This design was run with modified .lib files in place of the original ASAP7 PDK's. Gate delays, capacitances and power were changed (see the excerpt below), so these are not the results of the original ASAP7. The PDK's .lef, .gds and wire RC files are unchanged.

**src/rtl/tamper_response_ctrl.sv**
```systemverilog
// Tamper response controller.
// Synchronizes the tamper macro's event and error signals, keeps event and
// failure statistics, and drives the macro's active-low lockdown, IO-disable,
// zeroize and flag-clear controls from a four-state response FSM.
// All outputs are registered. An input first sampled at edge N reaches the
// outputs at edge N+2.
module tamper_response_ctrl #(
  parameter int unsigned DEBOUNCE_CYCLES = 4,  // 1..15
  parameter int unsigned FAIL_THRESHOLD  = 3,  // 1..15
  parameter int unsigned FLAG_CLR_CYCLES = 8   // 1..255
) (
  input  logic       CLK,
  input  logic       RESET_N,
  input  logic       TAMPER_CHANGE_STROBE,
  input  logic [3:0] DETECT_CATEGORY,
  input  logic       DETECT_ATTEMPT,
  input  logic       DETECT_FAIL,
  input  logic       DIGEST_ERROR,
  input  logic       SC_ROM_DIGEST_ERROR,
  input  logic       MESH_SHORT_ERROR,
  input  logic       JTAG_ACTIVE,
  input  logic       ARM,
  input  logic       CLEAR,
  output logic       LOCKDOWN_ALL_N,
  output logic       DISABLE_ALL_IOS_N,
  output logic       ZEROIZE_N,
  output logic       TAMPER_FLAG_RESET_N,
  output logic [1:0] STATE,
  output logic [7:0] EVENT_COUNT,
  output logic [3:0] LAST_CATEGORY,
  output logic       IRQ
);

  typedef enum logic [1:0] {
    ST_IDLE     = 2'd0,
    ST_LOCKDOWN = 2'd1,
    ST_ZEROIZE  = 2'd2,
    ST_FLAG_CLR = 2'd3
  } state_e;

  localparam logic [3:0] DEB_LIM  = 4'(DEBOUNCE_CYCLES - 1);
  localparam logic [3:0] FAIL_TH  = 4'(FAIL_THRESHOLD);
  localparam logic [7:0] CLR_INIT = 8'(FLAG_CLR_CYCLES - 1);
  localparam int         SW       = 13;

  // Every input, including ARM and CLEAR, goes through the same synchronizer
  // so that all of them see the same two-edge latency.
  logic [SW-1:0] async_in;
  logic [SW-1:0] sync1_q, sync2_q;
  logic          strobe_prev_q;

  assign async_in = {CLEAR, ARM, JTAG_ACTIVE, MESH_SHORT_ERROR,
                     SC_ROM_DIGEST_ERROR, DIGEST_ERROR, DETECT_FAIL,
                     DETECT_ATTEMPT, DETECT_CATEGORY, TAMPER_CHANGE_STROBE};

  logic       s_strobe, s_attempt, s_fail, s_jtag, s_arm, s_clear;
  logic [3:0] s_cat;
  logic       any_crit;

  assign s_strobe  = sync2_q[0];
  assign s_cat     = sync2_q[4:1];
  assign s_attempt = sync2_q[5];
  assign s_fail    = sync2_q[6];
  assign any_crit  = |sync2_q[9:7];
  assign s_jtag    = sync2_q[10];
  assign s_arm     = sync2_q[11];
  assign s_clear   = sync2_q[12];

  // Two-flop synchronizer plus the previous strobe value for edge detection.
  always_ff @(posedge CLK or negedge RESET_N) begin
    if (!RESET_N) begin
      sync1_q       <= '0;
      sync2_q       <= '0;
      strobe_prev_q <= 1'b0;
    end else begin
      // NOTE: non-blocking assignments let sync2_q take the old sync1_q;
      // blocking ones would collapse the two stages into one.
      sync1_q       <= async_in;
      sync2_q       <= sync1_q;
      strobe_prev_q <= s_strobe;
    end
  end

  state_e     state_q, state_d;
  logic [7:0] evt_q, evt_d;
  logic [3:0] cat_q, cat_d;
  logic       irq_q, irq_d;
  logic [3:0] fail_q, fail_d, fail_inc;
  logic [3:0] deb_q, deb_d;
  logic [7:0] clr_cnt_q, clr_cnt_d;
  logic       flag_rst_n_q, flag_rst_n_d;
  logic       lockdown_n_q, lockdown_n_d;
  logic       disable_n_q, disable_n_d;
  logic       zeroize_n_q, zeroize_n_d;

  logic strobe_rise, accept, critical, zero_cond, lock_cond;

  assign strobe_rise = s_strobe & ~strobe_prev_q;
  assign accept      = strobe_rise && (state_q != ST_FLAG_CLR);
  assign critical    = any_crit && (deb_q >= DEB_LIM);
  assign fail_inc    = (accept && s_fail && (fail_q != 4'hF)) ? fail_q + 4'd1 : fail_q;
  assign zero_cond   = s_arm && (critical || (fail_inc >= FAIL_TH));
  assign lock_cond   = s_arm && ((accept && (s_fail || s_attempt)) || s_jtag);

  // Next-state logic: event bookkeeping, debounce, FSM and control decode.
  always_comb begin
    // NOTE: every variable gets a default here so no path infers a latch.
    state_d      = state_q;
    evt_d        = evt_q;
    cat_d        = cat_q;
    irq_d        = irq_q;
    fail_d       = fail_q;
    clr_cnt_d    = clr_cnt_q;
    flag_rst_n_d = 1'b1;
    deb_d        = any_crit ? ((deb_q == 4'hF) ? deb_q : deb_q + 4'd1) : 4'd0;

    if (accept) begin
      evt_d  = (evt_q == 8'hFF) ? evt_q : evt_q + 8'd1;
      cat_d  = s_cat;
      irq_d  = 1'b1;
      fail_d = fail_inc;
    end

    case (state_q)
      ST_IDLE: begin
        if (zero_cond)      state_d = ST_ZEROIZE;
        else if (lock_cond) state_d = ST_LOCKDOWN;
        // CLEAR acknowledges here without a flag-clear pulse.
        if (s_clear) begin
          irq_d  = 1'b0;
          fail_d = 4'd0;
        end
      end
      ST_LOCKDOWN: begin
        // Escalation wins over a simultaneous CLEAR.
        if (zero_cond) begin
          state_d = ST_ZEROIZE;
        end else if (s_clear) begin
          state_d      = ST_FLAG_CLR;
          irq_d        = 1'b0;
          fail_d       = 4'd0;
          clr_cnt_d    = CLR_INIT;
          flag_rst_n_d = 1'b0;
        end
      end
      ST_ZEROIZE: begin
        // Terminal: only RESET_N leaves this state.
      end
      ST_FLAG_CLR: begin
        if (clr_cnt_q == 8'd0) begin
          state_d = ST_IDLE;
        end else begin
          clr_cnt_d    = clr_cnt_q - 8'd1;
          flag_rst_n_d = 1'b0;
        end
      end
    endcase

    lockdown_n_d = !((state_d == ST_LOCKDOWN) || (state_d == ST_ZEROIZE));
    disable_n_d  = lockdown_n_d;
    zeroize_n_d  = (state_d != ST_ZEROIZE);
  end

  // FSM state, counters and registered outputs.
  always_ff @(posedge CLK or negedge RESET_N) begin
    if (!RESET_N) begin
      state_q      <= ST_IDLE;
      evt_q        <= 8'd0;
      cat_q        <= 4'd0;
      irq_q        <= 1'b0;
      fail_q       <= 4'd0;
      deb_q        <= 4'd0;
      clr_cnt_q    <= 8'd0;
      flag_rst_n_q <= 1'b1;
      lockdown_n_q <= 1'b1;
      disable_n_q  <= 1'b1;
      zeroize_n_q  <= 1'b1;
    end else begin
      state_q      <= state_d;
      evt_q        <= evt_d;
      cat_q        <= cat_d;
      irq_q        <= irq_d;
      fail_q       <= fail_d;
      deb_q        <= deb_d;
      clr_cnt_q    <= clr_cnt_d;
      flag_rst_n_q <= flag_rst_n_d;
      lockdown_n_q <= lockdown_n_d;
      disable_n_q  <= disable_n_d;
      zeroize_n_q  <= zeroize_n_d;
    end
  end

  assign STATE               = state_q;
  assign EVENT_COUNT         = evt_q;
  assign LAST_CATEGORY       = cat_q;
  assign IRQ                 = irq_q;
  assign LOCKDOWN_ALL_N      = lockdown_n_q;
  assign DISABLE_ALL_IOS_N   = disable_n_q;
  assign ZEROIZE_N           = zeroize_n_q;
  assign TAMPER_FLAG_RESET_N = flag_rst_n_q;

endmodule

```
**config.mk**
```make
export PLATFORM = asap7
export DESIGN_NAME = tamper_response_ctrl
export DESIGN_NICKNAME = d
export VERILOG_FILES = /design/src/rtl/tamper_response_ctrl.sv
export SDC_FILE = /design/constraint.sdc
export NUM_CORES = 1
export LEC_CHECK = 0
export BUFFER_PORTS_ARGS = -buffer_cell BUFx2_ASAP7_75t_R
export CAP_MARGIN = 0
export CORE_ASPECT_RATIO = 1.25
export CORE_MARGIN = 2
export CORE_UTILIZATION = 60
export CORNER = WC
export DETAILED_ROUTE_END_ITERATION = 16
export GPL_TIMING_DRIVEN = 0
export PLACE_DENSITY = 0.89
export SYNTH_ARGS = -nofsm -noshare
export SYNTH_HDL_FRONTEND = slang
export SYNTH_SLANG_ARGS = --single-unit
export WC_NLDM_LIB_FILES = /design/modified/asap7sc7p5t_AO_RVT_SS_nldm_211120.lib /design/modified/asap7sc7p5t_INVBUF_RVT_SS_nldm_220122.lib /design/modified/asap7sc7p5t_OA_RVT_SS_nldm_211120.lib /design/modified/asap7sc7p5t_SIMPLE_RVT_SS_nldm_211120.lib /design/modified/asap7sc7p5t_SEQ_RVT_SS_nldm_220123.lib
```
**constraint.sdc**
```tcl
# times in ps, capacitances in fF
create_clock -name CLK -period 1164 [get_ports CLK]
set_clock_uncertainty 5 [all_clocks]
set_input_delay 116.4 -clock CLK [delete_from_list [all_inputs] [get_ports CLK]]
set_output_delay 116.4 -clock CLK [all_outputs]
set_load 1 [all_outputs]
```
**asap7_excerpts/config.mk**
```make
# Some lines of asap7/config.mk
# The design's config.mk overrides what is set with ?=.
export DONT_USE_CELLS          = *x1p*_ASAP7* *xp*_ASAP7*
export DONT_USE_CELLS          += SDF* ICG*
export PLACE_DENSITY ?= 0.60
export MIN_ROUTING_LAYER       ?= M2
export MIN_CLK_ROUTING_LAYER   ?= M4
export MAX_ROUTING_LAYER       ?= M7
```
**asap7_excerpts/tech.lef**
```lef
# Some lines of asap7/lef/asap7_tech_1x_201209.lef
LAYER M1
  TYPE ROUTING ;
  DIRECTION VERTICAL ;
  PITCH 0.036 ;
  WIDTH 0.018 ;
END M1
LAYER M2
  TYPE ROUTING ;
  DIRECTION HORIZONTAL ;
  WIDTH 0.018 ;
  PITCH 0.045 0.036 ;
END M2
LAYER M3
  TYPE ROUTING ;
  DIRECTION VERTICAL ;
  PITCH 0.036 ;
  WIDTH 0.018 ;
END M3
LAYER M4
  TYPE ROUTING ;
  DIRECTION HORIZONTAL ;
  PITCH 0.048 ;
  WIDTH 0.024 ;
END M4
LAYER M5
  TYPE ROUTING ;
  DIRECTION VERTICAL ;
  PITCH 0.048 ;
  WIDTH 0.024 ;
END M5
LAYER M6
  TYPE ROUTING ;
  DIRECTION HORIZONTAL ;
  PITCH 0.064 ;
  WIDTH 0.032 ;
END M6
LAYER M7
  TYPE ROUTING ;
  DIRECTION VERTICAL ;
  PITCH 0.064 ;
  WIDTH 0.032 ;
  TYPE ROUTING ;
  DIRECTION VERTICAL ;
END M7
# Some lines of asap7/lef/asap7sc7p5t_28_R_1x_220121a.lef
SITE asap7sc7p5t
  CLASS CORE ;
  SIZE 0.054 BY 0.270 ;
END asap7sc7p5t
```
**asap7_excerpts/setRC.tcl**
```tcl
# Some lines of asap7/setRC.tcl
# kohm/um and fF/um, for estimates until the routed wires are extracted.
set_layer_rc -layer M2 -resistance 4.62311E-02 -capacitance 1.84542E-01
set_layer_rc -layer M3 -resistance 3.63251E-02 -capacitance 1.53955E-01
set_layer_rc -layer M4 -resistance 2.03083E-02 -capacitance 1.89434E-01
set_layer_rc -layer M5 -resistance 1.93005E-02 -capacitance 1.71593E-01
set_layer_rc -layer M6 -resistance 1.18619E-02 -capacitance 1.76146E-01
set_layer_rc -layer M7 -resistance 1.25311E-02 -capacitance 1.47030E-01
set_wire_rc -signal -resistance 3.23151E-02 -capacitance 1.73323E-01
set_wire_rc -clock -resistance 5.13971E-02 -capacitance 1.44549E-01
```
**asap7_excerpts/modified/cells.lib**
```liberty
/* modified .lib (not the original values) */
/* Excerpt of the modified library that the flow read. Cells: for some kinds of gate, the type with
   the most instances after synthesis of run 1. Some cells of the worst setup path after layout of
   run 1 are included. Delay tables are given for some arcs of that path, cut to the rows and
   columns near its slews and loads. Of an arc's conditions, only those that set its delay on the
   path are kept. The other tables are samples, cut to their first index points. All files have the
   units and conditions of the first. Other cells, attributes and tables are omitted. */
/* /design/modified/asap7sc7p5t_AO_RVT_SS_nldm_211120.lib (modified) */
library (asap7sc7p5t_AO_RVT_SS_nldm_211120) {
  delay_model : table_lookup;
  capacitive_load_unit (1,ff);
  leakage_power_unit : "1pW";
  time_unit : "1ps";
  voltage_unit : "1V";
  nom_voltage : 0.63;
  lu_table_template (delay_template_7x7_x1) {
    variable_1 : input_net_transition;
    variable_2 : total_output_net_capacitance;
  }
  cell (AO21x1_ASAP7_75t_R) {
    area : 0.08748;
    leakage_power () {
      value : 1563.66;
    }
    pin (Y) {
      direction : output;
      function : "(A1 * A2) + (B)";
      max_capacitance : 46.08;
      timing () {
        related_pin : "A1";
        timing_sense : positive_unate;
        timing_type : combinational;
        cell_rise (delay_template_7x7_x1) {
          index_1 ("5, 10");
          index_2 ("0.72, 1.44");
          values ( \
            "43.1735, 52.3605", \
            "45.3828, 54.5753" \
          );
        }
      }
    }
    pin (A1) {
      direction : input;
      capacitance : 0.596827;
    }
    pin (A2) {
      direction : input;
      capacitance : 0.612772;
    }
    pin (B) {
      direction : input;
      capacitance : 0.613804;
    }
  }
}
/* /design/modified/asap7sc7p5t_INVBUF_RVT_SS_nldm_220122.lib (modified) */
library (asap7sc7p5t_INVBUF_RVT_SS_nldm_211120) {
  lu_table_template (delay_template_7x7_x1) {
    variable_1 : input_net_transition;
    variable_2 : total_output_net_capacitance;
  }
  power_lut_template (power_template_7x7_x1) {
    variable_1 : input_transition_time;
    variable_2 : total_output_net_capacitance;
  }
  cell (BUFx2_ASAP7_75t_R) {
    area : 0.0729;
    leakage_power () {
      value : 2621.4;
    }
    pin (Y) {
      direction : output;
      function : "A";
      max_capacitance : 92.16;
    }
    pin (A) {
      direction : input;
      capacitance : 0.55715;
    }
  }
  cell (BUFx6f_ASAP7_75t_R) {
    area : 0.1458;
    pin (Y) {
      direction : output;
      function : "A";
      max_capacitance : 184.32;
      timing () {
        related_pin : "A";
        timing_sense : positive_unate;
        timing_type : combinational;
        cell_fall (delay_template_7x7_x1) {
          index_1 ("10, 20, 40");
          index_2 ("2.88, 5.76");
          values ( \
            "34.6954, 39.241", \
            "39.4672, 44.1037", \
            "48.8937, 53.5618" \
          );
        }
      }
    }
    pin (A) {
      direction : input;
      capacitance : 1.23116;
    }
  }
  cell (INVx1_ASAP7_75t_R) {
    area : 0.04374;
    leakage_power () {
      value : 1315.31;
    }
    pin (Y) {
      direction : output;
      function : "!A";
      max_capacitance : 46.08;
      timing () {
        related_pin : "A";
        timing_sense : negative_unate;
        timing_type : combinational;
        cell_rise (delay_template_7x7_x1) {
          index_1 ("5, 10");
          index_2 ("0.72, 1.44, 2.88");
          values ( \
            "11.5258, 16.963, 27.6993", \
            "13.5784, 19.0531, 29.8017" \
          );
        }
      }
      internal_power () {
        related_pin : "A";
        rise_power (power_template_7x7_x1) {
          index_1 ("5, 10");
          index_2 ("0.72, 1.44, 2.88");
          values ( \
            "0.137106, 0.139223, 0.140727", \
            "0.133187, 0.136204, 0.137977" \
          );
        }
      }
    }
    pin (A) {
      direction : input;
      capacitance : 0.497739;
    }
  }
}
/* /design/modified/asap7sc7p5t_OA_RVT_SS_nldm_211120.lib (modified) */
library (asap7sc7p5t_OA_RVT_SS_nldm_211120) {
  lu_table_template (delay_template_7x7_x1) {
    variable_1 : input_net_transition;
    variable_2 : total_output_net_capacitance;
  }
  power_lut_template (power_template_7x7_x1) {
    variable_1 : input_transition_time;
    variable_2 : total_output_net_capacitance;
  }
  cell (OA211x2_ASAP7_75t_R) {
    area : 0.11664;
    pin (Y) {
      direction : output;
      function : "(A1 * B * C) + (A2 * B * C)";
      max_capacitance : 92.16;
      timing () {
        related_pin : "B";
        timing_sense : positive_unate;
        timing_type : combinational;
        when : "(A1 * A2 * C)";
        cell_fall (delay_template_7x7_x1) {
          index_1 ("20, 40, 80");
          index_2 ("1.44, 2.88");
          values ( \
            "85.2058, 94.4154", \
            "95.6019, 104.805", \
            "118.1, 127.06" \
          );
        }
      }
    }
    pin (A1) {
      direction : input;
      capacitance : 0.420842;
    }
    pin (A2) {
      direction : input;
      capacitance : 0.447705;
    }
    pin (B) {
      direction : input;
      capacitance : 0.339396;
    }
    pin (C) {
      direction : input;
      capacitance : 0.348895;
    }
  }
  cell (OA21x2_ASAP7_75t_R) {
    area : 0.10206;
    leakage_power () {
      value : 3493.95;
    }
    pin (Y) {
      direction : output;
      function : "(A1 * B) + (A2 * B)";
      max_capacitance : 92.16;
      timing () {
        related_pin : "A1";
        timing_sense : positive_unate;
        timing_type : combinational;
        cell_fall (delay_template_7x7_x1) {
          index_1 ("20, 40, 80");
          index_2 ("1.44, 2.88, 5.76");
          values ( \
            "59.0338, 66.8887, 79.7341", \
            "66.0583, 73.8615, 86.7176", \
            "77.4632, 85.7089, 98.8369" \
          );
        }
      }
      timing () {
        related_pin : "A2";
        timing_sense : positive_unate;
        timing_type : combinational;
        cell_fall (delay_template_7x7_x1) {
          index_1 ("20, 40, 80");
          index_2 ("1.44, 2.88");
          values ( \
            "59.5659, 67.4087", \
            "68.7448, 76.5483", \
            "84.1077, 92.2043" \
          );
        }
      }
      timing () {
        related_pin : "B";
        timing_sense : positive_unate;
        timing_type : combinational;
        when : "(A1 * !A2)";
        cell_fall (delay_template_7x7_x1) {
          index_1 ("10, 20, 40");
          index_2 ("2.88, 5.76, 11.52");
          values ( \
            "46.0717, 57.514, 78.7552", \
            "51.6097, 63.0678, 84.323", \
            "61.9408, 73.5314, 94.6863" \
          );
        }
      }
      internal_power () {
        related_pin : "B";
        when : "(!A1 * A2)";
        rise_power (power_template_7x7_x1) {
          index_1 ("5, 10, 20");
          index_2 ("1.44, 2.88, 5.76");
          values ( \
            "0.174821, 0.1825, 0.189655", \
            "0.172375, 0.179784, 0.187062", \
            "0.168243, 0.174953, 0.182221" \
          );
        }
      }
    }
    pin (A1) {
      direction : input;
      capacitance : 0.477095;
    }
    pin (A2) {
      direction : input;
      capacitance : 0.504919;
    }
    pin (B) {
      direction : input;
      capacitance : 0.494395;
    }
  }
}
/* /design/modified/asap7sc7p5t_SIMPLE_RVT_SS_nldm_211120.lib (modified) */
library (asap7sc7p5t_SIMPLE_RVT_SS_nldm_211120) {
  lu_table_template (delay_template_7x7_x1) {
    variable_1 : input_net_transition;
    variable_2 : total_output_net_capacitance;
  }
  cell (AND3x1_ASAP7_75t_R) {
    area : 0.08748;
    leakage_power () {
      value : 3045.76;
    }
    pin (Y) {
      direction : output;
      function : "(A * B * C)";
      max_capacitance : 46.08;
      timing () {
        related_pin : "A";
        timing_sense : positive_unate;
        timing_type : combinational;
        cell_rise (delay_template_7x7_x1) {
          index_1 ("5, 10, 20");
          index_2 ("0.72, 1.44");
          values ( \
            "44.9846, 53.1679", \
            "46.6826, 54.8177", \
            "50.5749, 58.7339" \
          );
        }
      }
    }
    pin (A) {
      direction : input;
      capacitance : 0.477341;
    }
    pin (B) {
      direction : input;
      capacitance : 0.444686;
    }
    pin (C) {
      direction : input;
      capacitance : 0.443998;
    }
  }
  cell (NAND2x1_ASAP7_75t_R) {
    area : 0.08748;
    leakage_power () {
      value : 1662.44;
    }
    pin (Y) {
      direction : output;
      function : "(!A) + (!B)";
      max_capacitance : 46.08;
      timing () {
        related_pin : "A";
        timing_sense : negative_unate;
        timing_type : combinational;
        cell_rise (delay_template_7x7_x1) {
          index_1 ("5, 10, 20");
          index_2 ("0.72, 1.44, 2.88");
          values ( \
            "24.4558, 32.2105, 47.3929", \
            "27.1421, 34.9633, 50.2088", \
            "32.922, 40.6957, 55.9417" \
          );
        }
      }
    }
    pin (A) {
      direction : input;
      capacitance : 1.10063;
    }
    pin (B) {
      direction : input;
      capacitance : 1.10009;
    }
  }
  cell (NOR2x1_ASAP7_75t_R) {
    area : 0.08748;
    leakage_power () {
      value : 1433.68;
    }
    pin (Y) {
      direction : output;
      function : "(!A * !B)";
      max_capacitance : 46.08;
      timing () {
        related_pin : "A";
        timing_sense : negative_unate;
        timing_type : combinational;
        cell_rise (delay_template_7x7_x1) {
          index_1 ("5, 10, 20");
          index_2 ("0.72, 1.44");
          values ( \
            "14.363, 19.1526", \
            "16.0441, 20.8692", \
            "18.9543, 23.8155" \
          );
        }
      }
    }
    pin (A) {
      direction : input;
      capacitance : 0.987215;
    }
    pin (B) {
      direction : input;
      capacitance : 1.00344;
    }
  }
  cell (OR3x1_ASAP7_75t_R) {
    area : 0.08748;
    leakage_power () {
      value : 1634.37;
    }
    pin (Y) {
      direction : output;
      function : "(A) + (B) + (C)";
      max_capacitance : 46.08;
      timing () {
        related_pin : "A";
        timing_sense : positive_unate;
        timing_type : combinational;
        cell_rise (delay_template_7x7_x1) {
          index_1 ("5, 10, 20");
          index_2 ("0.72, 1.44, 2.88");
          values ( \
            "20.7909, 26.0579, 36.1507", \
            "22.6757, 27.9687, 38.109", \
            "26.4345, 31.6994, 41.7245" \
          );
        }
      }
    }
    pin (A) {
      direction : input;
      capacitance : 0.516228;
    }
    pin (B) {
      direction : input;
      capacitance : 0.480249;
    }
    pin (C) {
      direction : input;
      capacitance : 0.480739;
    }
  }
  cell (TIEHIx1_ASAP7_75t_R) {
    area : 0.04374;
    leakage_power () {
      value : 1.68149;
    }
    pin (H) {
      direction : output;
      function : "1";
    }
  }
  cell (XNOR2x2_ASAP7_75t_R) {
    area : 0.16038;
    leakage_power () {
      value : 4263.95;
    }
    pin (Y) {
      direction : output;
      function : "(A * B) + (!A * !B)";
      max_capacitance : 92.16;
      timing () {
        related_pin : "A";
        timing_sense : positive_unate;
        timing_type : combinational;
        when : "B";
        cell_rise (delay_template_7x7_x1) {
          index_1 ("5, 10, 20");
          index_2 ("1.44, 2.88, 5.76");
          values ( \
            "45.1163, 53.4425, 67.8287", \
            "46.9886, 55.3178, 69.7054", \
            "50.6789, 58.9928, 73.3849" \
          );
        }
      }
    }
    pin (A) {
      direction : input;
      capacitance : 1.07361;
    }
    pin (B) {
      direction : input;
      capacitance : 1.02196;
    }
  }
}
/* /design/modified/asap7sc7p5t_SEQ_RVT_SS_nldm_220123.lib (modified) */
library (asap7sc7p5t_SEQ_RVT_SS_nldm_220123) {
  lu_table_template (delay_template_7x7) {
    variable_1 : input_net_transition;
    variable_2 : total_output_net_capacitance;
  }
  power_lut_template (passive_power_template_7x1) {
    variable_1 : input_transition_time;
  }
  cell (DFFASRHQNx1_ASAP7_75t_R) {
    area : 0.37908;
    leakage_power () {
      value : 5245.75;
    }
    pin (QN) {
      direction : output;
      function : "IQN";
      max_capacitance : 46.08;
      timing () {
        related_pin : "CLK";
        timing_sense : non_unate;
        timing_type : rising_edge;
        cell_fall (delay_template_7x7) {
          index_1 ("40, 80, 160");
          index_2 ("2.88, 5.76, 11.52");
          values ( \
            "202.444, 238.168, 295.095", \
            "221.676, 257.436, 314.373", \
            "248.924, 284.69, 341.661" \
          );
        }
      }
    }
    pin (CLK) {
      direction : input;
      capacitance : 0.373225;
      internal_power () {
        when : "(!D * !RESETN * !SETN * !QN)";
        rise_power (passive_power_template_7x1) {
          index_1 ("5, 10, 20");
          values ( \
            "0.275948, 0.273905, 0.270668" \
          );
        }
      }
    }
    pin (D) {
      direction : input;
      capacitance : 0.453917;
    }
    pin (RESETN) {
      direction : input;
      capacitance : 0.605461;
    }
    pin (SETN) {
      direction : input;
      capacitance : 0.882713;
    }
    ff (IQN,IQNN) {
      clear : "!SETN";
      clocked_on : "CLK";
      next_state : "!D";
      preset : "!RESETN";
    }
  }
}
```
The following results are with the modified .lib, not the original.
# Cells and area after synthesis of run 1, for the excerpt's cell types
[synth_cells_by_type] cell_type="DFFASRHQNx1" n=61 area_um2=23.124
[synth_cells_by_type] cell_type="INVx1" n=49 area_um2=2.143
[synth_cells_by_type] cell_type="OA21x2" n=14 area_um2=1.429
[synth_cells_by_type] cell_type="OR3x1" n=13 area_um2=1.137
[synth_cells_by_type] cell_type="NAND2x1" n=8 area_um2=0.700
[synth_cells_by_type] cell_type="OA211x2" n=7 area_um2=0.816
[synth_cells_by_type] cell_type="AND3x1" n=7 area_um2=0.612
[synth_cells_by_type] cell_type="AO21x1" n=6 area_um2=0.525
[synth_cells_by_type] cell_type="BUFx2" n=5 area_um2=0.364
[synth_cells_by_type] cell_type="XNOR2x2" n=4 area_um2=0.642
[synth_cells_by_type] cell_type="NOR2x1" n=4 area_um2=0.350
[synth_cells_by_type] cell_type="BUFx6f" n=1 area_um2=0.146
[synth_cells_by_type] cell_type="TIEHIx1" n=1 area_um2=0.044
[synth_cells_by_type] cell_type="other types (19)" n=42 area_um2=5.234
[synth_cells_by_type] cell_type="all cells" n=222 area_um2=37.266

# Slew, load and delay along the final worst setup path of run 1
# Extracted parasitics: loads include the wires, and delays are computed at the effective capacitance, not at the whole load.
[layout_launch] kind="register to register" launch_clk_at_ps=135.0
[layout_path_arcs] cell_type="DFFASRHQNx1" arc="CLK->QN" edges="rise->fall" wire_delay_in_ps=0.0 input_slew_ps=62.9 load_cap_fF=3.80 arc_delay_ps=224.6
[layout_path_arcs] cell_type="OA211x2" arc="C->Y" edges="fall->fall" wire_delay_in_ps=0.6 input_slew_ps=122.8 load_cap_fF=0.59 arc_delay_ps=137.7
[layout_path_arcs] cell_type="OA21x2" arc="A2->Y" edges="fall->fall" wire_delay_in_ps=0.0 input_slew_ps=33.5 load_cap_fF=0.59 arc_delay_ps=61.2
[layout_path_arcs] cell_type="OA211x2" arc="B->Y" edges="fall->fall" wire_delay_in_ps=0.1 input_slew_ps=20.7 load_cap_fF=0.69 arc_delay_ps=80.8
[layout_path_arcs] cell_type="OA21x2" arc="B->Y" edges="fall->fall" wire_delay_in_ps=0.1 input_slew_ps=33.4 load_cap_fF=3.18 arc_delay_ps=59.6
[layout_path_arcs] cell_type="OA21x2" arc="A1->Y" edges="fall->fall" wire_delay_in_ps=0.3 input_slew_ps=39.9 load_cap_fF=1.24 arc_delay_ps=64.9
[layout_path_arcs] cell_type="BUFx6f" arc="A->Y" edges="fall->fall" wire_delay_in_ps=0.0 input_slew_ps=24.8 load_cap_fF=5.12 arc_delay_ps=45.0
[layout_path_arcs] cell_type="OA211x2" arc="C->Y" edges="fall->fall" wire_delay_in_ps=0.8 input_slew_ps=22.9 load_cap_fF=1.15 arc_delay_ps=88.9
[layout_path_arcs] cell_type="OAI22x1" arc="B1->Y" edges="fall->rise" wire_delay_in_ps=0.2 input_slew_ps=34.5 load_cap_fF=1.00 arc_delay_ps=39.3
[layout_capture] t_arrival_ps=939.3 t_required_ps=1230.7 setup_slack_ps=291.4

The following results are with the modified .lib, not the original.
==> flow_summary.yaml, run 1 <==
sta:
  period_minus_slack_ps: 873
  finalSetupTns_ps: 0
  final.period_utilization_pct: 75.0
  slew_viol_final: 0
  worst_pin_slew_ps: 165
  setup-violations-final: 0
  maxSlewHeadroom_pct: 48.5
  hold_viol_final: 0
  fmax_mhz: 1150
  rsz0062_at_grt: "no"
finish:
  layout.cells.non_filler: 426
  area_delta_synth_final_pct: 28.8
  finalNetCount: 372
  nFillCells: 218
  diodes: 0
  drive_gt1_share_pct: 35.6
grt:
  track_usage_pct: 6.84
  grt_max_degree: 25
  grt_pass1_wl_mm: 1.24
  gr-total-overflow: 0
  first_global_vias: 2446
run_status:
  status: "finished clean"
pwr:
  power_density_nw_per_um2: 3680
  p_leak_nw: 626
  irDropWorstVdd_mv: 1.14
routing:
  wire_per_inst_um: 1.80
  drc: 0
  dr.pass1.iters: 3
  dr_total_vias: 2524
  antenna_left: 0
  drt-initial-drc-count: 91
  drt-vias-per-instance: 5.92
  drt-total-wl_um: 766
clocking:
  ctsResizeCount: 0
  path_clk_slew_ps: 67
  post-cts-setup-buffers: 0
  cts_tree: "built"
  cts_hold_buffers: 28
  cts_sinks: 61
  cts_made_buffers: 9
  cts-root-buf: "BUFx2"
  clk_path_buf_depth: 2
  clkLatencyLatePin_ps: 137
  htreeDepth: 3
placed_design:
  routabilityCongestion: 0.530
  dp.cells: 381
  place_hpwl_um: 467
  port_buffers: 33
critical_path:
  crit_path_end_kind: "register"
  reg2reg_depth: 8
  crit_required_ps: 1231
  worstSetupPathType: "reg -> reg"
  worstPathMaxFanout: 9
  critPathLaunchType: "register"
  cp.arrival_ps: 939
floorplanning:
  core_um2: 60.2
  die_area_um2: 142
  die_x_um: 11.0
  start_util_pct: 61.9
  die_h_um: 12.8
  rows: 32
  ios: 34
synthesis:
  synth_top_area_share_pct: 62.1
  async_flop_share_pct: 100
  yosysWarnings: 1
  syn_inst: 222
  synthTopCellsByArea: "DFFASRHQNx1 (62%), INVx1 (5.8%), OA21x2 (3.8%), OR3x1 (3.1%), OA211x2 (2.2%)"
  synth_top_area_cell: "DFFASRHQNx1"
  synthTopCellsByCount: "DFFASRHQNx1 (61), INVx1 (49), OA21x2 (14)"
  synth_most_common_cell: "DFFASRHQNx1"
  ys_ff_latch: 61
  syn_area_um2: 37.3
  netlist-cell-type-count: 32
  yosysSeqAreaShare_pct: 62.1
  synthFlopType: "DFFASRHQNx1"
  avgSynthCellArea_um2: 0.168
flow_run:
  drv_cap: 0
worst_hold_path:
  whs_path_depth: 3
  hold_class: "in -> reg"
## stage by stage
| step | util, % | hold slack, ps | instance area, µm² | total power, mW | setup WS [ps] |
|---|---|---|---|---|---|
| final | 79.8 | 19.6 | 48.0 | 0.177 | 291 |
| after global routing | 79.8 | 6.64 | 48.0 | 0.182 | 278 |
| after CTS | 79.7 | 0.328 | 47.9 | 0.175 | 303 |
| after detailed placement | 74.1 | 110 | 44.6 | 0.148 | 317 |
| after global placement | 73.4 | 109 | 44.2 | 0.146 | 325 |
| after floorplan | - | 36.9 | 39.9 | 0.135 | 352 |
## cell families (layout without fill, tap and decap cells)
group	after synthesis	count (layout)	synth area share [%]
AO/OA/AOI/OAI	46	46	14.2
flip-flops	61	61	62.1
other	1	61	0.117
XOR/XNOR	5	5	2.15
AND/OR/NAND/NOR	51	51	13.3
buffers and inverters	58	138	8.22
## cell type report
| class | count | area [µm²] | share of cell area [%] |
|---|---|---|---|
| Buffer | 8 | 0.860 | 1.79 |
| Clock buffer | 11 | 0.889 | 1.85 |
| Clock inverter | 5 | 0.394 | 0.820 |
| Inverter | 50 | 2.20 | 4.59 |
| Multi-Input combinational cell | 102 | 11.0 | 23.0 |
| Sequential cell | 61 | 23.1 | 48.2 |
| Tap cell | 64 | 1.87 | 3.89 |
| Tie cell | 61 | 2.67 | 5.56 |
| Timing Repair Buffer | 64 | 4.97 | 10.4 |
## state kept, by name, summed over array words and instances (netlist names)
name                 cells
ZEROIZE_N                1
EVENT_COUNT              8
IRQ                      1
strobe_prev_q            1
deb_q                    4
clr_cnt_q                8
TAMPER_FLAG_RESET_N      1
fail_q                   4
LAST_CATEGORY            4
DISABLE_ALL_IOS_N        1
sync2_q                 13
STATE                    2
sync1_q                 13
## placed cells by master, fill, tap and decap left out, drive strengths merged, types with 2 or more instances in the layout
| cell type | netlist | layout |
|---|---|---|
| AND2 | 5 | 5 |
| AND3 | 7 | 7 |
| AND5 | 2 | 2 |
| AO21 | 7 | 7 |
| AOI21 | 4 | 4 |
| AOI211 | 3 | 3 |
| BUF | 8 | 83 |
| DFFASRHQN | 61 | 61 |
| INV | 50 | 55 |
| NAND2 | 9 | 9 |
| NOR2 | 4 | 4 |
| OA21 | 14 | 14 |
| OA211 | 7 | 7 |
| OAI21 | 6 | 6 |
| OAI22 | 4 | 4 |
| OR2 | 6 | 6 |
| OR3 | 13 | 13 |
| OR4 | 3 | 3 |
| TIEHI | 1 | 61 |
| XNOR2 | 4 | 4 |
## metal layers
layer	wire length [µm]	vias to the layer above	track usage, %
M1	-	918	-
M2	232	1399	12.5
M5	23	0	2.22
M6	0	0	0
M4	86	25	3.33
M3	423	182	15.2
M7	0	-	0
## worst paths after layout
| check | start | end | slack (ps) |
|---|---|---|---|
| worst min-delay path | DETECT_FAIL | sync1_q[6] | 20 |
| min in group asynchronous | RESET_N | sync1_q[6] | 31 |
| worst max register to register | deb_q[3] | clr_cnt_q[4] | 291 |
| worst min register to register | sync1_q[0] | sync2_q[0] | 109 |
| max in group asynchronous | RESET_N | ZEROIZE_N | 953 |
| worst max-delay path | deb_q[3] | clr_cnt_q[4] | 291 |
## where the power goes
group          switching [mW]  total (mW)  leakage, nW  internal [mW]
Combinational          0.0245      0.0606          404         0.0358
Sequential             0.0129      0.0888          193         0.0757
Clock                  0.0171      0.0274         28.2         0.0103
## critical path, stage by stage (launching register included)
cell	delay, ps
DFFASRHQNx1	225
OA211x2	138
OA21x2	61
OA211x2	81
OA21x2	60
OA21x2	65
BUFx6f	45
OA211x2	89
OAI22x1	39
Power figures use the tool's default switching activity.
==> run 2, diff against run 1 <==
--- a/config.mk
+++ b/config.mk
@@ -5,15 +5,16 @@
 export SDC_FILE = /design/constraint.sdc
 export NUM_CORES = 1
 export LEC_CHECK = 0
+export ABC_AREA = 1
 export BUFFER_PORTS_ARGS = -buffer_cell BUFx2_ASAP7_75t_R
 export CAP_MARGIN = 0
 export CORE_ASPECT_RATIO = 1.25
 export CORE_MARGIN = 2
-export CORE_UTILIZATION = 60
+export CORE_UTILIZATION = 58
 export CORNER = WC
 export DETAILED_ROUTE_END_ITERATION = 16
 export GPL_TIMING_DRIVEN = 0
-export PLACE_DENSITY = 0.89
+export PLACE_DENSITY = 0.86
 export SYNTH_ARGS = -nofsm -noshare
 export SYNTH_HDL_FRONTEND = slang
 export SYNTH_SLANG_ARGS = --single-unit
==> constraint.sdc (replaced) <==
# times in ps, capacitances in fF
create_clock -name CLK -period 850 [get_ports CLK]
set_clock_uncertainty 5 [all_clocks]
set_input_delay 85 -clock CLK [delete_from_list [all_inputs] [get_ports CLK]]
set_output_delay 85 -clock CLK [all_outputs]
set_load 1 [all_outputs]
The following results are with the modified .lib, not the original.
==> run 2 against run 1 <==
Worst hold slack improved by 7.8 ps. Sequential share of layout area decreased by 4.2 points. Synthesized cell count increased by 22%. Clock power increased by 36%. Wire length decreased by 10%. Via count increased by 2.7%. Combinational power increased by 90%. Register-to-register slack got worse by 220 ps. Area after synthesis increased by 9.1%.
==> flow_summary.yaml, run 2 <==
finish:
  diodes: 0
  nFillCells: 319
  largest_registers: "sync1_q: 13 flops, sync2_q: 13 flops"
  final_common_cell: "BUFx2"
  finalNetCount: 434
  drive_gt1_share_pct: 30.2
  layout_common_cells: "BUFx2 (88), INVx1 (67), NOR2x1 (67)"
  area_delta_synth_final_pct: 29.3
floorplanning:
  die_area_um2: 154
  die_h_um: 13.4
  die_x_um: 11.5
  ios: 34
  rows: 34
  core_um2: 67.9
  start_util_pct: 59.9
critical_path:
  r2r-start: "STATE[0]"
  crit_required_ps: 934
  crit_slowest_cell: "DFFASRHQNx1"
  worstPathMaxFanout: 9
  crit_chain: "NOR2x2 > INVx4 > NAND2x2 > NOR3x1 > NOR3x1 > INVx1 > NOR2x1 > INVx2 > NOR2x2 > NOR3x2 > NOR2x2 > NOR2x1 > NOR2x1"
  r2r_slack_ps: 76
  cp.arrival_ps: 859
  crit_path_end_kind: "register"
  critPathLaunchType: "register"
  reg2reg_depth: 13
  reg2reg_to: "clr_cnt_q[0]"
  cp_slowest_stage_delay_ps: 226
  worstSetupPathType: "reg -> reg"
synthesis:
  synth_comb_area_leader: "simple AND/OR/NAND/NOR gates"
  synth_fa_ha_area_share_pct: 0
  synth_compound_area_share_pct: 6.31
  yosysWarnings: 1
  synth_xor_xnor_area_share_pct: 2.37
  synth_top_area_share_pct: 56.9
  netlist-cell-type-count: 26
  synth_top_area_cell: "DFFASRHQNx1"
  async_flop_share_pct: 100
  synthSimpleGateAreaFrac_pct: 25.9
  syn_inst: 270
  synthTopCellsByCount: "INVx1 (67), NOR2x1 (67), DFFASRHQNx1 (61)"
  yosysSeqAreaShare_pct: 56.9
  synthTopCellsByArea: "DFFASRHQNx1 (57%), NOR2x1 (14%), INVx1 (7.2%), NOR3x1 (4.3%), XOR2x2 (2.4%)"
  ys_ff_latch: 61
  synthFlopType: "DFFASRHQNx1"
  syn_area_um2: 40.7
  avgSynthCellArea_um2: 0.151
routing:
  antenna_left: 0
  dr_total_vias: 2593
  drt-total-wl_um: 689
  drc: 0
  drt-initial-drc-count: 37
  wire_per_inst_um: 1.40
  dr.pass1.iters: 4
  drt-vias-per-instance: 5.27
pwr:
  power_density_nw_per_um2: 5220
  power_uw: 275
  p_leak_nw: 620
  irDropWorstVdd_mv: 1.28
run_status:
  status: "finished clean"
grt:
  grt_max_degree: 27
  track_usage_pct: 5.81
  gr-total-overflow: 0
  first_global_vias: 2620
  grt_pass1_wl_mm: 1.17
clocking:
  clkLatencyLatePin_ps: 137
  cts_sinks: 61
  path_clk_slew_ps: 73
  ctsResizeCount: 0
  cts-root-buf: "BUFx2"
  cts_tree: "built"
  htreeDepth: 3
  clk_path_buf_depth: 2
  cts_made_buffers: 9
worst_hold_path:
  hold_class: "in -> reg"
  holdCritStartpoint: "DIGEST_ERROR"
  holdPathEnd: "sync1_q[7]"
  whs_path_depth: 4
sta:
  finalSetupTns_ps: 0
  period_minus_slack_ps: 774
  rsz0062_at_grt: "no"
  worst_pin_slew_ps: 156
  hold_viol_final: 0
  final.period_utilization_pct: 91.1
  slew_viol_final: 0
  fmax_mhz: 1290
  maxSlewHeadroom_pct: 51.3
  setup-violations-final: 0
  fin_hold_ws_ps: 27.4
placed_design:
  port_buffers: 33
  routabilityCongestion: 0.546
  place_hpwl_um: 463
flow_run:
  drv_cap: 0
-- run 2: how the worst max path moves through the flow --
stage | slack, ps | end | start
4_1_cts | 72 | clr_cnt_q[0] | STATE[0]
5_1_grt | 40 | clr_cnt_q[0] | STATE[0]
3_3_place_gp | 106 | clr_cnt_q[0] | STATE[0]
3_5_place_dp | 95 | clr_cnt_q[0] | STATE[0]
2_1_floorplan | 156 | clr_cnt_q[0] | STATE[0]
6_report | 76 | clr_cnt_q[0] | STATE[0]
-- run 2: final cells by class --
cell class	count	area (µm²)	area share (%)
Buffer	4	0.292	0.554
Clock buffer	9	0.656	1.25
Clock inverter	7	0.612	1.16
Inverter	70	3.13	5.96
Multi-Input combinational cell	134	14.1	26.8
Sequential cell	61	23.1	44.0
Tap cell	68	1.98	3.77
Tie cell	61	2.67	5.07
Timing Repair Buffer	78	6.05	11.5
-- run 2: metal layers --
| metal | wire length, µm | part of all wire [%] | vias up | track usage, % |
|---|---|---|---|---|
| M6 | 0 | 0 | 0 | 0 |
| M7 | 0 | 0 | - | 0 |
| M1 | - | - | 1028 | - |
| M4 | 65 | 9.4 | 22 | 2.67 |
| M3 | 383 | 56 | 124 | 13.3 |
| M5 | 20 | 2.9 | 0 | 2.10 |
| M2 | 219 | 32 | 1419 | 10.1 |
-- run 2: stage by stage --
step	setup WS, ps	cells	instance area (µm²)	utilization [%]
after floorplan	156	330	43.3	-
after global placement	106	431	47.7	70.2
after detailed placement	94.9	433	48.2	71.0
after CTS	72.0	492	52.6	77.4
after global routing	39.7	492	52.6	77.4
final	75.9	492	52.6	77.4
-- run 2: cell families after synthesis --
kind of cell	after synthesis
xor gates and xnor gates	6
DFF	61
and+or+nand+nor	103
buffers and inverters	74
AOI/OAI and AO/OA	25
other	1
-- run 2: power by group --
part	internal, mW	total, mW	switching, mW	leakage [nW]
Clock	0.0130	0.0372	0.0241	30.2
Sequential	0.108	0.123	0.0143	193
Combinational	0.0574	0.115	0.0570	396
-- run 2: repair_timing --
item                      CTS  global route
setup buffers               0             0
hold buffers               43             0
hold endpoints to repair   48             0
-- run 2: critical path: cells and delay by family, from the launching register on --
| kind | cells | cell delay, ps |
|---|---|---|
| buffers and inverters | 3 | 85 |
| DFF | 1 | 226 |
| and+or+nand+nor | 10 | 407 |
==> run 3, diff against run 2 <==
--- a/config.mk
+++ b/config.mk
@@ -6,15 +6,15 @@
 export NUM_CORES = 1
 export LEC_CHECK = 0
 export ABC_AREA = 1
-export BUFFER_PORTS_ARGS = -buffer_cell BUFx2_ASAP7_75t_R
-export CAP_MARGIN = 0
+export BUFFER_PORTS_ARGS = -buffer_cell BUFx4_ASAP7_75t_R
+export CAP_MARGIN = 15
 export CORE_ASPECT_RATIO = 1.25
 export CORE_MARGIN = 2
-export CORE_UTILIZATION = 58
+export CORE_UTILIZATION = 45
 export CORNER = WC
 export DETAILED_ROUTE_END_ITERATION = 16
 export GPL_TIMING_DRIVEN = 0
-export PLACE_DENSITY = 0.86
+export PLACE_DENSITY = 0.72
 export SYNTH_ARGS = -nofsm -noshare
 export SYNTH_HDL_FRONTEND = slang
 export SYNTH_SLANG_ARGS = --single-unit
The following results are with the modified .lib, not the original.
==> run 3 against run 2 <==
Register-to-register slack gained 15 ps. Total power up 1.1%. Clock power fell by 4%. Die area rose by 19%. Global-route usage is 1.0 points lower. Combinational power grew 3%.
==> flow_summary.yaml, run 3 (synthesized netlist as in run 2, its figures left out) <==
routing:
  drc: 0
  antenna_left: 0
  wire_per_inst_um: 1.36
  dr.pass1.iters: 2
  drt-initial-drc-count: 41
  drt-total-wl_um: 671
  drt-vias-per-instance: 5.12
  dr_total_vias: 2529
clocking:
  path_clk_slew_ps: 60
  htreeDepth: 3
  cts_made_buffers: 9
  post-cts-setup-buffers: 0
  clk_path_buf_depth: 2
  cts_sinks: 61
  cts_hold_buffers: 32
  clkLatencyLatePin_ps: 135
  cts-root-buf: "BUFx2"
  cts_tree: "built"
grt:
  first_global_vias: 2459
  grtUsagem3_pct: 9.56
  top_usage_layer: "M3"
  grt_max_degree: 59
  track_usage_pct: 4.77
  m4_usage_pct: 2.59
  grt_use_m2_pct: 9.16
  grt_pass1_wl_mm: 1.11
  gr-total-overflow: 0
sta:
  final.period_utilization_pct: 89.3
  period_minus_slack_ps: 759
  rsz0062_at_grt: "no"
  worst_pin_slew_ps: 155
  finalSetupTns_ps: 0
  fin_hold_ws_ps: 11.7
  maxSlewHeadroom_pct: 51.4
  fmax_mhz: 1320
  setup-violations-final: 0
  slew_viol_final: 0
  hold_viol_final: 0
floorplanning:
  start_util_pct: 47.0
  ios: 34
  die_x_um: 12.5
  rows: 38
  die_area_um2: 183
  core_um2: 86.4
  die_h_um: 14.6
placed_design:
  routabilityCongestion: 0.523
  port_buffers: 33
  post_dp_cell_area_um2: 48.9
  place_hpwl_um: 442
finish:
  nFillCells: 441
  finalNetCount: 429
  drive_gt1_share_pct: 29.2
  layout_common_cells: "INVx1 (67), NOR2x1 (67), DFFASRHQNx1 (61), TIEHIx1 (61), BUFx2 (52)"
  diodes: 0
  utilization_pct: 61.5
  fin_area_um2: 53.1
  area_delta_synth_final_pct: 30.6
  largest_registers: "sync1_q: 13 flops, sync2_q: 13 flops"
pwr:
  power.switching_uw: 92.2
  p_sw_share_pct: 33.2
  p_leak_nw: 639
  clkPwrFrac_pct: 12.9
  pwr-share-comb_pct: 43.0
  seqPwrFrac_pct: 44.1
  p_int_uw: 185
  irDropWorstVdd_mv: 1.39
  power_density_nw_per_um2: 5230
critical_path:
  r2r_slack_ps: 91
  worstSetupPathType: "reg -> reg"
  crit_path_end_kind: "register"
  crit_required_ps: 937
  critPathLaunchType: "register"
  reg2reg_depth: 13
  worstPathMaxFanout: 9
  cp.arrival_ps: 846
worst_hold_path:
  hold_class: "in -> reg"
  whs_path_depth: 3
flow_run:
  drv_cap: 0
run_status:
  status: "finished clean"
run 3: cell count changes in the layout (fill, tap and decap cells not counted), moves of 2 or more:
cell,change
BUFx2,-36
INVx3,-2
BUFx4f,+2
BUFx4,+33
run 3: final timing paths:
path                             from      endpoint
max                          STATE[0]  clr_cnt_q[0]
min                               ARM   sync1_q[11]
max reg2reg                  STATE[0]  clr_cnt_q[0]
min reg2reg                sync1_q[4]    sync2_q[4]
max in group asynchronous     RESET_N   sync2_q[12]
min in group asynchronous     RESET_N     ZEROIZE_N
run 3: layout make-up:
class,count,area [µm²],share of cell area [%]
clock buffers,13,1.06,2.00
clock inverters,2,0.160,0.302
well taps,76,2.22,4.17
plain buffers,4,0.292,0.549
repair buffers,73,6.39,12.0
tie cells,61,2.67,5.02
multi-input cells,134,14.1,26.5
flip-flops and latches,61,23.1,43.5
inverters,70,3.13,5.90
run 3: power by group through the flow:
| stage | clock network, mW | logic [mW] | registers (mW) |
|---|---|---|---|
| floorplan | 0 | 0.0934 | 0.123 |
| global route | 0.0394 | 0.127 | 0.124 |
| finish | 0.0358 | 0.119 | 0.122 |
| CTS | 0.0361 | 0.120 | 0.123 |
| detailed placement | 0 | 0.117 | 0.125 |
| global placement | 0 | 0.116 | 0.125 |
run 3: critical path, cell delays in order, from the launching register on:
cell and delay [ps]:
DFFASRHQNx1 220, NOR2x2 58, INVx4 44, NAND2x2 55
NOR3x1 43, NOR3x1 23, INVx1 21, NOR2x1 19
INVx2 19, NOR2x2 29, NOR3x2 53, NOR2x2 71
NOR2x1 36, NOR2x1 20
run 3: routing by layer:
metal,vias to the layer above,routed length (µm)
M1,1017,-
M2,1390,226
M3,98,351
M4,24,69
M5,0,23
M6,0,0
M7,-,0
run 3: metrics by stage:
stage / instances / setup WS, ps / total power, mW
2_1_floorplan: 330 / 156 / 0.217
3_3_place_gp: 439 / 98.2 / 0.240
3_5_place_dp: 439 / 96.1 / 0.242
4_1_cts: 486 / 85.5 / 0.278
5_1_grt: 494 / 56.4 / 0.290
6_report: 494 / 90.9 / 0.278
